==> src/rtl/vga_multi_threshold_counter.sv <==
// Frame counter with zero detect and run-time programmable thresholds whose
// updates take effect only on a frame boundary; cascades via frame_wrap.
module vga_multi_threshold_counter #(
  parameter int COUNTER_SIZE   = 11,
  parameter int WHOLE_FRAME    = 1328,
  parameter int NUM_THRESHOLDS = 4,
  parameter logic [NUM_THRESHOLDS*COUNTER_SIZE-1:0] DEFAULT_THRESHOLDS =
    {11'd1200, 11'd1100, 11'd1040, 11'd800}
) (
  input  logic                                   control_clock,
  input  logic                                   control_reset_n,
  input  logic                                   count_enable,
  input  logic                                   sync_clear,
  input  logic                                   one_shot,
  input  logic                                   load_thresholds,
  input  logic [NUM_THRESHOLDS*COUNTER_SIZE-1:0] threshold_bus,
  output logic [COUNTER_SIZE-1:0]                count_value,
  output logic                                   zero_detected,
  output logic [NUM_THRESHOLDS-1:0]              threshold_detected,
  output logic [NUM_THRESHOLDS-1:0]              past_threshold,
  output logic                                   frame_wrap,
  output logic                                   done,
  output logic                                   update_pending
);

  localparam int TW = NUM_THRESHOLDS * COUNTER_SIZE;
  localparam logic [COUNTER_SIZE-1:0] LAST = COUNTER_SIZE'(WHOLE_FRAME - 1);

  typedef enum logic {S_RUN = 1'b0, S_DONE = 1'b1} state_t;

  function automatic logic [NUM_THRESHOLDS-1:0] match_eq(
    input logic [COUNTER_SIZE-1:0] c, input logic [TW-1:0] thr);
    logic [NUM_THRESHOLDS-1:0] r;
    r = '0;
    for (int k = 0; k < NUM_THRESHOLDS; k++) r[k] = (c == thr[k*COUNTER_SIZE +: COUNTER_SIZE]);
    return r;
  endfunction

  // Count never exceeds LAST, so thresholds >= WHOLE_FRAME never compare true.
  function automatic logic [NUM_THRESHOLDS-1:0] match_ge(
    input logic [COUNTER_SIZE-1:0] c, input logic [TW-1:0] thr);
    logic [NUM_THRESHOLDS-1:0] r;
    r = '0;
    for (int k = 0; k < NUM_THRESHOLDS; k++) r[k] = (c >= thr[k*COUNTER_SIZE +: COUNTER_SIZE]);
    return r;
  endfunction

  localparam logic [NUM_THRESHOLDS-1:0] RST_EQ = match_eq({COUNTER_SIZE{1'b0}}, DEFAULT_THRESHOLDS);
  localparam logic [NUM_THRESHOLDS-1:0] RST_GE = match_ge({COUNTER_SIZE{1'b0}}, DEFAULT_THRESHOLDS);

  state_t                    state_q, state_d;
  logic [COUNTER_SIZE-1:0]   count_q, count_d;
  logic [TW-1:0]             active_q, active_d;
  logic [TW-1:0]             shadow_q, shadow_d;
  logic                      pending_q, pending_d;
  logic                      zero_q, zero_d;
  logic                      wrap_q, wrap_d;
  logic [NUM_THRESHOLDS-1:0] eq_q, eq_d;
  logic [NUM_THRESHOLDS-1:0] ge_q, ge_d;
  logic                      boundary;

  always_comb begin
    state_d   = state_q;
    count_d   = count_q;
    wrap_d    = 1'b0;
    boundary  = 1'b0;
    shadow_d  = shadow_q;
    active_d  = active_q;
    pending_d = pending_q;

    if (sync_clear) begin
      count_d  = '0;
      state_d  = S_RUN;
      boundary = 1'b1;
    end else if (count_enable && (state_q == S_RUN)) begin
      if (count_q != LAST) begin
        count_d = count_q + 1'b1;
      end else if (!one_shot) begin
        count_d  = '0;
        wrap_d   = 1'b1;
        boundary = 1'b1;
      end else begin
        state_d = S_DONE;
      end
    end

    if (load_thresholds) begin
      shadow_d  = threshold_bus;
      pending_d = 1'b1;
    end
    // Reading shadow_d lets a load on the boundary edge go straight to active.
    if (boundary) begin
      active_d  = shadow_d;
      pending_d = 1'b0;
    end

    zero_d = (count_d == '0);
    eq_d   = match_eq(count_d, active_d);
    ge_d   = match_ge(count_d, active_d);
  end

  always_ff @(posedge control_clock or negedge control_reset_n) begin
    if (!control_reset_n) begin
      state_q   <= S_RUN;
      count_q   <= '0;
      active_q  <= DEFAULT_THRESHOLDS;
      shadow_q  <= DEFAULT_THRESHOLDS;
      pending_q <= 1'b0;
      zero_q    <= 1'b1;
      wrap_q    <= 1'b0;
      eq_q      <= RST_EQ;
      ge_q      <= RST_GE;
    end else begin
      state_q   <= state_d;
      count_q   <= count_d;
      active_q  <= active_d;
      shadow_q  <= shadow_d;
      pending_q <= pending_d;
      zero_q    <= zero_d;
      wrap_q    <= wrap_d;
      eq_q      <= eq_d;
      ge_q      <= ge_d;
    end
  end

  assign count_value        = count_q;
  assign zero_detected      = zero_q;
  assign threshold_detected = eq_q;
  assign past_threshold     = ge_q;
  assign frame_wrap         = wrap_q;
  assign done               = (state_q == S_DONE);
  assign update_pending     = pending_q;

endmodule

==> config.mk <==
export PLATFORM = ihp-sg13g2
export DESIGN_NAME = vga_multi_threshold_counter
export DESIGN_NICKNAME = d
export VERILOG_FILES = /design/src/rtl/vga_multi_threshold_counter.sv
export SDC_FILE = /design/constraint.sdc
export NUM_CORES = 1
export LEC_CHECK = 0
export ABC_AREA = 0
export BUFFER_PORTS_ARGS = -buffer_cell sg13g2_buf_4
export CORE_MARGIN = 20
export CORE_UTILIZATION = 63
export DETAILED_ROUTE_END_ITERATION = 12
export PLACE_DENSITY = 0.88
export SLEW_MARGIN = 20
export SYNTH_ARGS = -nofsm -noshare
export SYNTH_HDL_FRONTEND = slang
export SYNTH_SLANG_ARGS = --single-unit
==> constraint.sdc <==
create_clock -name control_clock -period 5.6 [get_ports control_clock]
set_input_delay 0.28 -clock control_clock [delete_from_list [all_inputs] [get_ports control_clock]]
set_output_delay 0.28 -clock control_clock [all_outputs]
set_load 0.03 [all_outputs]
# After elaboration in Yosys (flattened, before gate mapping)

Cells that the tools add are included.

Add/sub/neg operators: 1
Magnitude comparators: 4
Eq/ne operators: 6
Multiplexer cells: 17
Bitwise gates (word level): 1
Reductions and logical operators: 6

Operators by type and width:

| operator                                                         | number |
|---|---|
| 44-bit 2-to-1 mux                                                | 2 |
| 11-bit equality test                                             | 4 |
| 11-bit greater-or-equal comparator                               | 4 |
| 11-bit 2-to-1 mux                                                | 4 |
| 11-bit by 1-bit adder with 11-bit output (second input constant) | 1 |
| 11-bit zero test                                                 | 1 |
| 1-bit 2-to-1 mux                                                 | 11 |
| 11-bit != test (second input constant)                           | 1 |
| 2-bit nonzero test                                               | 3 |
| 3-bit AND reduction                                              | 1 |
| 2-bit != test (second input constant)                            | 1 |
| 1-bit logical AND                                                | 1 |
| 1-bit inverter                                                   | 1 |

Register bits: 111
Input port bits: 50
Output and inout port bits: 23
Word-level logic and storage cells: 44

# Longest topological paths before layout

Gate-level depths: netlist (run 1).

Depth after elaboration: 6
Depth in mapped cells: 15
Depth with buffers taken out: 11

# Least setup slack after synthesis (run 1)

Ideal clock, no wire load.

Path kind: register -> register
Start point: register count_q[2], in the netlist count_value[2]
End point: register ge_q[3], in the netlist past_threshold[3]
Setup time: 0.130 ns
Arrival time: 1.811 ns
Required time: 5.470 ns
Slack: 3.659 ns
Cell stages (with the launch flop): 14
Buffers on the path: 4
Clock period less this slack: 1.941 ns
Cell sequence: dfrbpq_1 > nand3_1 > buf_4 > or3_1 > buf_2 > o21ai_1 > buf_4 > buf_16 > mux2_1 > nor2b_1 > or4_1 > nor4_2 > nor4_1 > nor3_1

Cells in the longest elaborated chain, start to end: 6
Elaborated cells on any way between the ends: 11
Those cells by class: add/sub (1); order compare (1); eq/ne (1); mux (8)

Ends and longest elaborated chain:

| element                                                                                          | line | RTL |
|---|---|---|
| start, declared                                                                                  | 52   | `logic [COUNTER_SIZE-1:0] count_q, count_d;` |
| start signal, assigned                                                                           | 115  | `count_q <= count_d;` |
| parallel branches: the longest is 5 deep, another holds 11-bit by 1-bit adder with 11-bit output | --   |  |
| 11-bit greater-or-equal comparator *                                                             | 44   | `for (int k = 0; k < NUM_THRESHOLDS; k++) r[k] = (c >= thr[k*COUNTER_SIZE +: COUNTER_SIZE]);` |
| named net ge_d[3]                                                                                | 59   | `logic [NUM_THRESHOLDS-1:0] ge_q, ge_d;` |
| end signal, assigned                                                                             | 122  | `ge_q <= ge_d;` |
| end, declared                                                                                    | 59   |  |

Mark *: on every way through the listed nets, which the timed path passes.
A chain may end at the register's enable or synchronous reset.

# Worst setup path after layout (run 1)

Start point: register count_q[0], in the netlist count_value[0]
End point: register ge_q[1], in the netlist past_threshold[1]

The elaborated chain is that of the path after synthesis.

==> results of run 1 <==
==> stage by stage <==
stage               hold WS, ns  area, um2  worst slack (ns)  total power (uW)
detailed placement        0.310      11500              2.70              1380
global route             0.0625      11900              2.51              1830
CTS                      0.0764      11900              2.80              1780
global placement          0.310      11500              2.84              1370
finish                   0.0937      11900              2.76              1780
floorplan                 0.301      10600              3.66              1320
==> flip-flops by register name, indices dropped and copies added (netlist names) <==
register / count
past_threshold: 4
threshold_detected: 4
update_pending: 1
done: 1
zero_detected: 1
count_value: 11
active_q: 44
shadow_q: 44
frame_wrap: 1
==> critical path, stage by stage, from the launching register on <==
cell and delay, ns:
dfrbpq_1 0.22, nand3b_1 0.28, or3_1 0.26, o21ai_1 0.31, buf_1 0.26, buf_1 0.24
buf_1 0.26, mux2_1 0.23, inv_1 0.06, xnor2_1 0.10, nand4_1 0.15, nor3_2 0.13
a221oi_1 0.10, a22oi_1 0.09
==> synth_stat cells, drive strengths merged <==
library cell  count  area (um2)
nand3b            4        50.8
or2               8        72.6
and4              2        29.0
dfrbpq          111        5440
nand2b           14         127
o21ai            34         308
and2              8        72.6
inv              48         265
a22oi            10         108
nand3            13         118
xor2              8         116
and3              2        25.4
nor2b             9        81.6
nor2             30         221
buf              30         492
a221oi            5        72.6
or3               4        50.8
xnor2            23         334
nand4            16         174
or4               5        72.6
nand2            28         214
a21o              9         114
nor4             10         142
mux2             89        1630
nor3             15         151
a21oi            13         123
==> how the worst max path moves through the flow <==
stage / startpoint / to / slack, ns / cells past startpoint
floorplan: count_value[2] / past_threshold[3] / 3.66 / 13
global placement: count_enable / past_threshold[1] / 2.84 / 14
detailed placement: count_enable / past_threshold[1] / 2.70 / 14
CTS: count_value[0] / past_threshold[1] / 2.80 / 13
global route: count_value[0] / past_threshold[1] / 2.51 / 13
finish: count_value[0] / past_threshold[1] / 2.76 / 13
==> area by class of cell <==
type                            count  area share [%]
Inverter                           48            2.23
Timing Repair Buffer              114            11.4
Sequential cell                   111            45.8
Clock inverter                      1          0.0459
Multi-Input combinational cell    359            37.2
Clock buffer                       17            3.30
==> power breakdown <==
group,internal (uW),switching (uW)
registers,1150,17.5
logic,102,108
clock network,216,183
total,1470,309
==> kinds of logic after synthesis <==
logic type / Yosys count / synth area share (%)
AOI/OAI and AO/OA: 71 / 6.86
xor gates and xnor gates: 31 / 4.24
buffers and inverters: 78 / 7.13
DFF: 111 / 51.3
muxes: 89 / 15.4
and+or+nand+nor: 168 / 15.1
==> per-layer routing <==
metal   routed length, um  up-vias  GRT usage (%)
Metal5                116        -              0
Metal4               1030        6          0.272
Metal3               8050      162           13.9
Metal2              10300     2059           24.9
Metal1                  -     2184              -
==> placed cells by master, fill, tap and decap left out <==
| cell type | n |
|---|---|
| a21o_1 | 9 |
| a21oi_1 | 12 |
| a21oi_2 | 1 |
| a221oi_1 | 5 |
| a22oi_1 | 10 |
| and2_1 | 8 |
| and3_1 | 2 |
| and4_1 | 2 |
| buf_1 | 42 |
| buf_4 | 73 |
| buf_8 | 16 |
| dfrbpq_1 | 111 |
| inv_1 | 47 |
| inv_2 | 2 |
| mux2_1 | 79 |
| mux2_2 | 10 |
| nand2_1 | 25 |
| nand2_2 | 3 |
| nand2b_1 | 14 |
| nand3_1 | 13 |
| nand3b_1 | 4 |
| nand4_1 | 16 |
| nor2_1 | 29 |
| nor2_2 | 1 |
| nor2b_1 | 9 |
| nor3_1 | 13 |
| nor3_2 | 2 |
| nor4_1 | 7 |
| nor4_2 | 3 |
| o21ai_1 | 34 |
| or2_1 | 8 |
| or3_1 | 4 |
| or4_1 | 5 |
| xnor2_1 | 23 |
| xor2_1 | 8 |
==> reports/results.ini, run 1 <==
[run_status]
outcome=finished, violations left
violations=max-fanout violations

[worst_setup_path]
end_kind=register
rrSetupSlack_ns=2.76
arrival_ns=3.05
rr_startpoint=count_value[0]
path_max_fanout=8
worstPathRequired_ns=5.81
start_kind=register
r2r_cells=13
crit_type=reg -> reg
r2r-end=past_threshold[1]

[pwr]
ir_worst_vdd_mv=1.86
p_leak_uw=0.363
power-per-cell-area_mw_per_mm2=150

[finish]
seqCellArea_mm2=0.00544
postLayoutCoreUtil_pct=73.7
multi_input_area_mm2=0.00441
area_growth_pct=11.8
drive_gt1_share_pct=17.1
instances_no_fill=650
antenna_cells=0
fin_nets=701
final.fill_count=633

[detailed_routing]
num_vias=4411
final_antenna_net_count=0
drc=0
first_pass_iters=4
drt_wl_total_mm=19.5
routedWlPerCell_um=30.0
drt_iter0_drc=227
vias_per_cell=6.79

[sta]
fmax_mhz=352
setup_violations=0
worstMarginPinSlew_ns=0.411
drv_fanout=1
setup_tns_ns=0
skew_ns=0.00513
hold_viol=0
slew_violations=0
finalCritPeriodShare_pct=50.7
rsz0062_at_grt=false
period_minus_slack_ns=2.84
slew_headroom_pct=83.6

[global_route]
antenna_found_initial=0
grt_start_max_net_pins=17
overflow=0
grt_pass1_wl_mm=30.9
grt_pass1_vias=4597
grt_usage_pct=9.42

[die]
ioPinCount=73
dieWidth_um=170
start_util_pct=65.9
dieArea_mm2=0.0288
taps=0
coreArea_mm2=0.0161
die_h_um=170
row_count=33

[synthesis]
synth.avg_cell_area_um2=19.4
ys_ff_latch=111
syn_area_mm2=0.0106
synth_cell_type_count=37
syn_inst=548
syn_nets=598
yosys_warnings=1
ys_seq_area_share_pct=51.3

[clock_network]
h-tree-depth=4
cts_tree=built
holdBufCountCts=0
clock-root-buffer=buf_4
postCtsSetupBuffers=0
clk_latency_ns=0.34
cts_made_buffers=17
ctsResizeCount=0
path_clk_slew_ns=0.04
cts.sinks=111
clockBufferDepth=2

[place]
gp_congestion=0.516
port_buffers=72
dpl.cell_count=632
place_hpwl_mm=15.1

[job]
maxCapViolations=0

[min_path]
min_path_cells=2
whs_endpoint=done
hold_class=in -> reg
min-delay-start=sync_clear

No activity file was read; power rests on OpenSTA's default activity.
==> run 2, diff against run 1 <==
--- a/config.mk
+++ b/config.mk
@@ -8,9 +8,9 @@
 export ABC_AREA = 0
 export BUFFER_PORTS_ARGS = -buffer_cell sg13g2_buf_4
 export CORE_MARGIN = 20
-export CORE_UTILIZATION = 63
+export CORE_UTILIZATION = 53
 export DETAILED_ROUTE_END_ITERATION = 12
-export PLACE_DENSITY = 0.88
+export PLACE_DENSITY = 0.78
 export SLEW_MARGIN = 20
 export SYNTH_ARGS = -nofsm -noshare
 export SYNTH_HDL_FRONTEND = slang
==> constraint.sdc (replaced) <==
create_clock -name control_clock -period 2.55 [get_ports control_clock]
set_input_delay 0.1275 -clock control_clock [delete_from_list [all_inputs] [get_ports control_clock]]
set_output_delay 0.1275 -clock control_clock [all_outputs]
set_load 0.03 [all_outputs]
==> run 2 against run 1 <==
Critical path type unchanged. Critical endpoint is now past_threshold[2]. The flow still finishes with violations (max-fanout violations). Largest power group unchanged. Via count about the same. First-iteration DRC count up 21%. Sequential cell count unchanged. Worst setup slack worse by 2.5 ns.
==> reports/results.ini, run 2 (synthesis gave the netlist of run 1 again) <==
[detailed_routing]
final_antenna_net_count=0  ; unchanged
routedWlPerCell_um=29.8  ; -0.53%
drc=0  ; unchanged
num_vias=4410  ; -0.023%
vias_per_cell=6.58  ; -3.0%
drt_iter0_drc=274  ; +21%
drt_wl_total_mm=20.0  ; +2.5%
first_pass_iters=5  ; +1

[finish]
final_cell_mix=111 x dfrbpq_1, 79 x mux2_1, 73 x buf_4
final_common_cell=dfrbpq_1
seqCellArea_mm2=0.00544  ; unchanged
antenna_cells=0  ; unchanged
multi_input_area_mm2=0.00441  ; unchanged
postLayoutCoreUtil_pct=64.6  ; -9.0 points
final.fill_count=885  ; +40%
area_growth_pct=17.0
fin_nets=721  ; +2.9%
drive_gt1_share_pct=17.0  ; -0.062 points

[min_path]
hold_class=in -> reg

[global_route]
grt-busiest-layer=Metal2
use_metal4_pct=0.244  ; -0.028 points
antenna_found_initial=0  ; unchanged
overflow=0  ; unchanged
grt_start_max_net_pins=17  ; unchanged
grt_pass1_wl_mm=31.4  ; +1.7%
grtUsagemetal3_pct=12.7  ; -1.2 points
metal2_usage_pct=21.3  ; -3.6 points
grt_pass1_vias=4566  ; -0.67%
grt_usage_pct=8.30  ; -1.1 points

[sta]
rsz0062_at_grt=false
slew_headroom_pct=83.9  ; +0.29 points
skew_ns=0.0106  ; +0.00546 ns
slew_violations=0  ; unchanged
finalCritPeriodShare_pct=89.4  ; +39 points
period_minus_slack_ns=2.28  ; -0.558 ns
setup_violations=0  ; unchanged
worstMarginPinSlew_ns=0.403  ; -0.00738 ns
drv_fanout=1  ; unchanged
fin_ws_ns=0.270  ; -2.49 ns
hold_viol=0  ; unchanged
fmax_mhz=439  ; +24%
setup_tns_ns=0  ; unchanged

[worst_setup_path]
start_kind=register
path_max_fanout=8  ; unchanged
arrival_ns=2.46  ; -0.59 ns
end_kind=register
worstPathRequired_ns=2.73  ; -3.08 ns
crit_type=reg -> reg

[clock_network]
h-tree-depth=4  ; unchanged
path_clk_slew_ns=0.03  ; about the same
clock-root-buffer=buf_8
cts.sinks=111  ; unchanged
cts_made_buffers=17  ; unchanged
cts_tree=built
clockBufferDepth=2  ; unchanged
clk_latency_ns=0.30  ; -0.04 ns

[job]
maxCapViolations=0  ; unchanged

[die]
dieWidth_um=181  ; +6.9%
ioPinCount=73  ; unchanged
dieArea_mm2=0.0329  ; +14%
taps=0  ; unchanged
coreArea_mm2=0.0192  ; +19%
start_util_pct=55.2  ; -11 points
die_h_um=181  ; +6.9%
row_count=36  ; +9.1%

[pwr]
power-per-cell-area_mw_per_mm2=359  ; +140%
sequentialPowerShare_pct=57.5  ; -8.2 points
power.clock.fraction_pct=31.9  ; +9.4 points
ir_worst_vdd_mv=3.60  ; +94%
comb_power_share_pct=10.6  ; -1.2 points
internal_power_uw=3700  ; +150%
p_sw_uw=758  ; +150%
p_leak_uw=0.526  ; +45%
p_sw_share_pct=17.0  ; -0.38 points

[place]
place_hpwl_mm=15.5  ; +2.5%
gp_congestion=0.512  ; -0.85%
port_buffers=72  ; unchanged
dpl_worst_slack_ns=0.258  ; -2.44 ns

[run_status]
violations=max-fanout violations
outcome=finished, violations left

==> run 2: changes by cell type in the layout (fill, tap and decap cells not counted) <==
cell,delta
buf_1,+13
buf_16,+16
buf_2,+2
buf_8,-15
dlygate4sd3_1,+4
==> run 2: critical path, stage by stage (launching register included) <==
cell,delay (ns)
dfrbpq_1,0.24
nor4_2,0.23
nand2_2,0.16
o21ai_1,0.16
buf_2,0.18
buf_1,0.22
buf_1,0.16
mux2_1,0.24
o21ai_1,0.13
a22oi_1,0.08
nor2_1,0.11
a221oi_1,0.10
a21o_1,0.14
==> run 2: layout make-up <==
cell class / instances / area share (%)
clock buffer: 17 / 6.04
clock inverter: 1 / 0.0439
timing repair buffer: 134 / 12.4
inverter: 48 / 2.13
sequential: 111 / 43.8
multi-input combinational: 359 / 35.6
==> run 2: routing by layer <==
layer	vias up	wire, um
Metal1	2223	-
Metal2	2014	10300
Metal3	166	8680
Metal4	7	953
Metal5	-	39
==> run 2: worst paths after layout <==
| check | from | slack (ns) | cells after the start | endpoint |
|---|---|---|---|---|
| min | threshold_bus[10] | 0.03 | 2 | shadow_q[10] |
| max | count_value[6] | 0.27 | 12 | past_threshold[2] |
| min reg2reg | shadow_q[15] | 0.32 | 1 | shadow_q[15] |
| max in group asynchronous | control_reset_n | 1.38 | 5 | shadow_q[31] |
| min in group asynchronous | control_reset_n | 0.39 | 2 | shadow_q[19] |
| max reg2reg | count_value[6] | 0.27 | 12 | past_threshold[2] |
==> run 2: metrics by stage <==
stage | hold WS, ns | std cells | total power, uW | area, um2
after floorplan | 0.225 | 548 | 2900 | 10600
after global placement | 0.283 | 645 | 3030 | 11600
after detailed placement | 0.287 | 645 | 3050 | 11600
after CTS | 0.00211 | 664 | 4480 | 12300
after global routing | 0.00309 | 670 | 4590 | 12400
final | 0.0325 | 670 | 4460 | 12400
==> run 2: repair_timing <==
| item | in CTS | in global routing |
|---|---|---|
| setup buffers | 0 | 3 |
| setup endpoints to repair | 0 | 1 |
| resized for setup | 0 | 0 |
| endpoints found under the hold margin | 1 | 3 |
| hold buffers | 1 | 3 |
==> run 2: power groups by stage <==
stage | logic, uW | clock network, uW | registers (uW)
after global routing | 519 | 1500 | 2570
after floorplan | 320 | 0 | 2580
final | 474 | 1420 | 2570
after global placement | 445 | 0 | 2580
after CTS | 468 | 1440 | 2570
after detailed placement | 459 | 0 | 2590
==> run 3, diff against run 2 <==
==> constraint.sdc (replaced) <==
create_clock -name control_clock -period 2.55 [get_ports control_clock]
set_input_delay 0.3825 -clock control_clock [delete_from_list [all_inputs] [get_ports control_clock]]
set_output_delay 0.3825 -clock control_clock [all_outputs]
set_load 0.03 [all_outputs]
==> run 3 against run 2 <==
Clock-buffer cell count did not move. Largest cell class unchanged. Combinational power fell by 1%. Design area fell by 0.60%. Sequential power barely moved. Global-route usage barely moved. Critical path type unchanged. The run still ends with max-fanout violations unresolved. Via count rose by 0.91%. Non-clock buffer count fell by 8. Clock skew fell by 0.0069 ns.
==> reports/results.ini, run 3 (synthesis gave the netlist of run 1 again) <==
[run_status]
outcome=finished, violations left
violations=max-fanout violations

[finish]
final.fill_count=886  ; +0.11%
final_cell_mix=111 x dfrbpq_1, 79 x mux2_1, 72 x buf_4
antenna_cells=0  ; unchanged
area_growth_pct=16.3
drive_gt1_share_pct=18.1  ; +1.1 points
postLayoutCoreUtil_pct=64.2  ; -0.39 points
final_common_cell=dfrbpq_1
fin_nets=713  ; -1.1%

[global_route]
grt_pass1_wl_mm=31.4  ; +0.11%
antenna_found_initial=0  ; unchanged
grt_pass1_vias=4541  ; -0.55%
grt_start_max_net_pins=17  ; unchanged
grt_usage_pct=8.32  ; +0.021 points
overflow=0  ; unchanged

[worst_setup_path]
worstPathRequired_ns=2.72  ; about the same
rr_startpoint=count_value[0]
path_max_fanout=8  ; unchanged
endpoint=past_threshold[1]
r2r-end=past_threshold[1]
rrSetupSlack_ns=0.34  ; +0.07 ns
start_kind=register
end_kind=register
crit_type=reg -> reg
arrival_ns=2.39  ; -0.07 ns
r2r_cells=12  ; unchanged
crit_start=count_value[0]

[detailed_routing]
drt_iter0_drc=271  ; -1.1%
final_antenna_net_count=0  ; unchanged
first_pass_iters=4  ; -1
drc=0  ; unchanged
routedWlPerCell_um=30.3  ; +1.4%
vias_per_cell=6.72  ; +2.1%
drt_wl_total_mm=20.0  ; +0.23%
num_vias=4450  ; +0.91%

[sta]
skew_ns=0.00374  ; -0.00685 ns
fin_ws_ns=0.338  ; +0.0680 ns
worstMarginPinSlew_ns=0.463  ; +0.0597 ns
slew_violations=0  ; unchanged
period_minus_slack_ns=2.21  ; -0.0680 ns
hold_viol=0  ; unchanged
finalCritPeriodShare_pct=86.7  ; -2.7 points
fmax_mhz=452  ; +3.1%
setup_violations=0  ; unchanged
drv_fanout=1  ; unchanged
slew_headroom_pct=81.5  ; -2.4 points
setup_tns_ns=0  ; unchanged
rsz0062_at_grt=false

[place]
gp_congestion=0.508  ; -0.80%
place_hpwl_mm=15.3  ; -1.5%
dpl_worst_slack_ns=0.220  ; -0.0378 ns
port_buffers=72  ; unchanged

[die]
row_count=36  ; unchanged
dieWidth_um=181  ; unchanged
start_util_pct=55.2  ; unchanged
ioPinCount=73  ; unchanged
die_h_um=181  ; unchanged
coreArea_mm2=0.0192  ; unchanged
taps=0  ; unchanged
dieArea_mm2=0.0329  ; unchanged

[clock_network]
path_clk_slew_ns=0.03  ; about the same
postCtsSetupBuffers=0  ; unchanged
cts.sinks=111  ; unchanged
cts_made_buffers=17  ; unchanged
clk_latency_ns=0.30  ; about the same
ctsResizeCount=0  ; unchanged
clockBufferDepth=2  ; unchanged
cts_tree=built
h-tree-depth=4  ; unchanged
holdBufCountCts=0  ; -1
clock-root-buffer=buf_8

[pwr]
p_leak_uw=0.532  ; +1.1%
power-per-cell-area_mw_per_mm2=361  ; +0.50%
ir_worst_vdd_mv=4.50  ; +25%

[job]
maxCapViolations=0  ; unchanged

[min_path]
hold_class=in -> reg

-- run 3: area by class of cell --
type                       count  area (um2)  share of cell area [%]
sequential                   111        5440                    44.1
inverter                      48         265                    2.15
clock buffer                  17         749                    6.07
clock inverter                 1        5.44                  0.0441
multi-input combinational    359        4410                    35.8
timing repair buffer         126        1470                    11.9
-- run 3: where the power goes --
group	total, uW	internal (uW)	switching (uW)
Clock	1420	941	482
Sequential	2570	2530	36.5
Combinational	467	227	239
Total	4460	3700	757
-- run 3: layer usage --
layer,GRT usage [%],vias to the layer above,routed length [um],part of all wire [%]
Metal1,-,2207,-,-
Metal2,21.3,2103,10600,53
Metal3,12.9,138,8680,43
Metal4,0.0271,2,730,3.6
Metal5,0,-,35,0.17
-- run 3: stage by stage --
| stage | instance area, um2 | total power, uW | std cells | hold slack [ns] |
|---|---|---|---|---|
| 6_report | 12300 | 4460 | 662 | 0.251 |
| 5_1_grt | 12300 | 4580 | 662 | 0.232 |
| 4_1_cts | 12300 | 4470 | 662 | 0.238 |
| 3_5_place_dp | 11600 | 3050 | 644 | 0.314 |
| 3_3_place_gp | 11600 | 3030 | 644 | 0.311 |
| 2_1_floorplan | 10600 | 2900 | 548 | 0.301 |
-- run 3: worst max-delay path, stage by stage, from the launching register on --
cell,delay [ns]
dfrbpq_1,0.23
nand3b_1,0.13
buf_1,0.15
buf_1,0.16
nor4_1,0.22
xor2_1,0.17
nand2_2,0.13
inv_1,0.19
xnor2_1,0.16
nand4_1,0.16
nor3_2,0.15
a221oi_1,0.12
a22oi_1,0.10
-- run 3: worst min path at each step --
stage | start | endpoint | slack, ns | depth (start not counted)
after floorplan | shadow_q[15] | shadow_q[15] | 0.30 | 1
after global placement | update_pending | update_pending | 0.31 | 2
after detailed placement | shadow_q[15] | shadow_q[15] | 0.31 | 1
after CTS | sync_clear | done | 0.24 | 2
after global routing | sync_clear | done | 0.23 | 2
final | sync_clear | done | 0.25 | 2
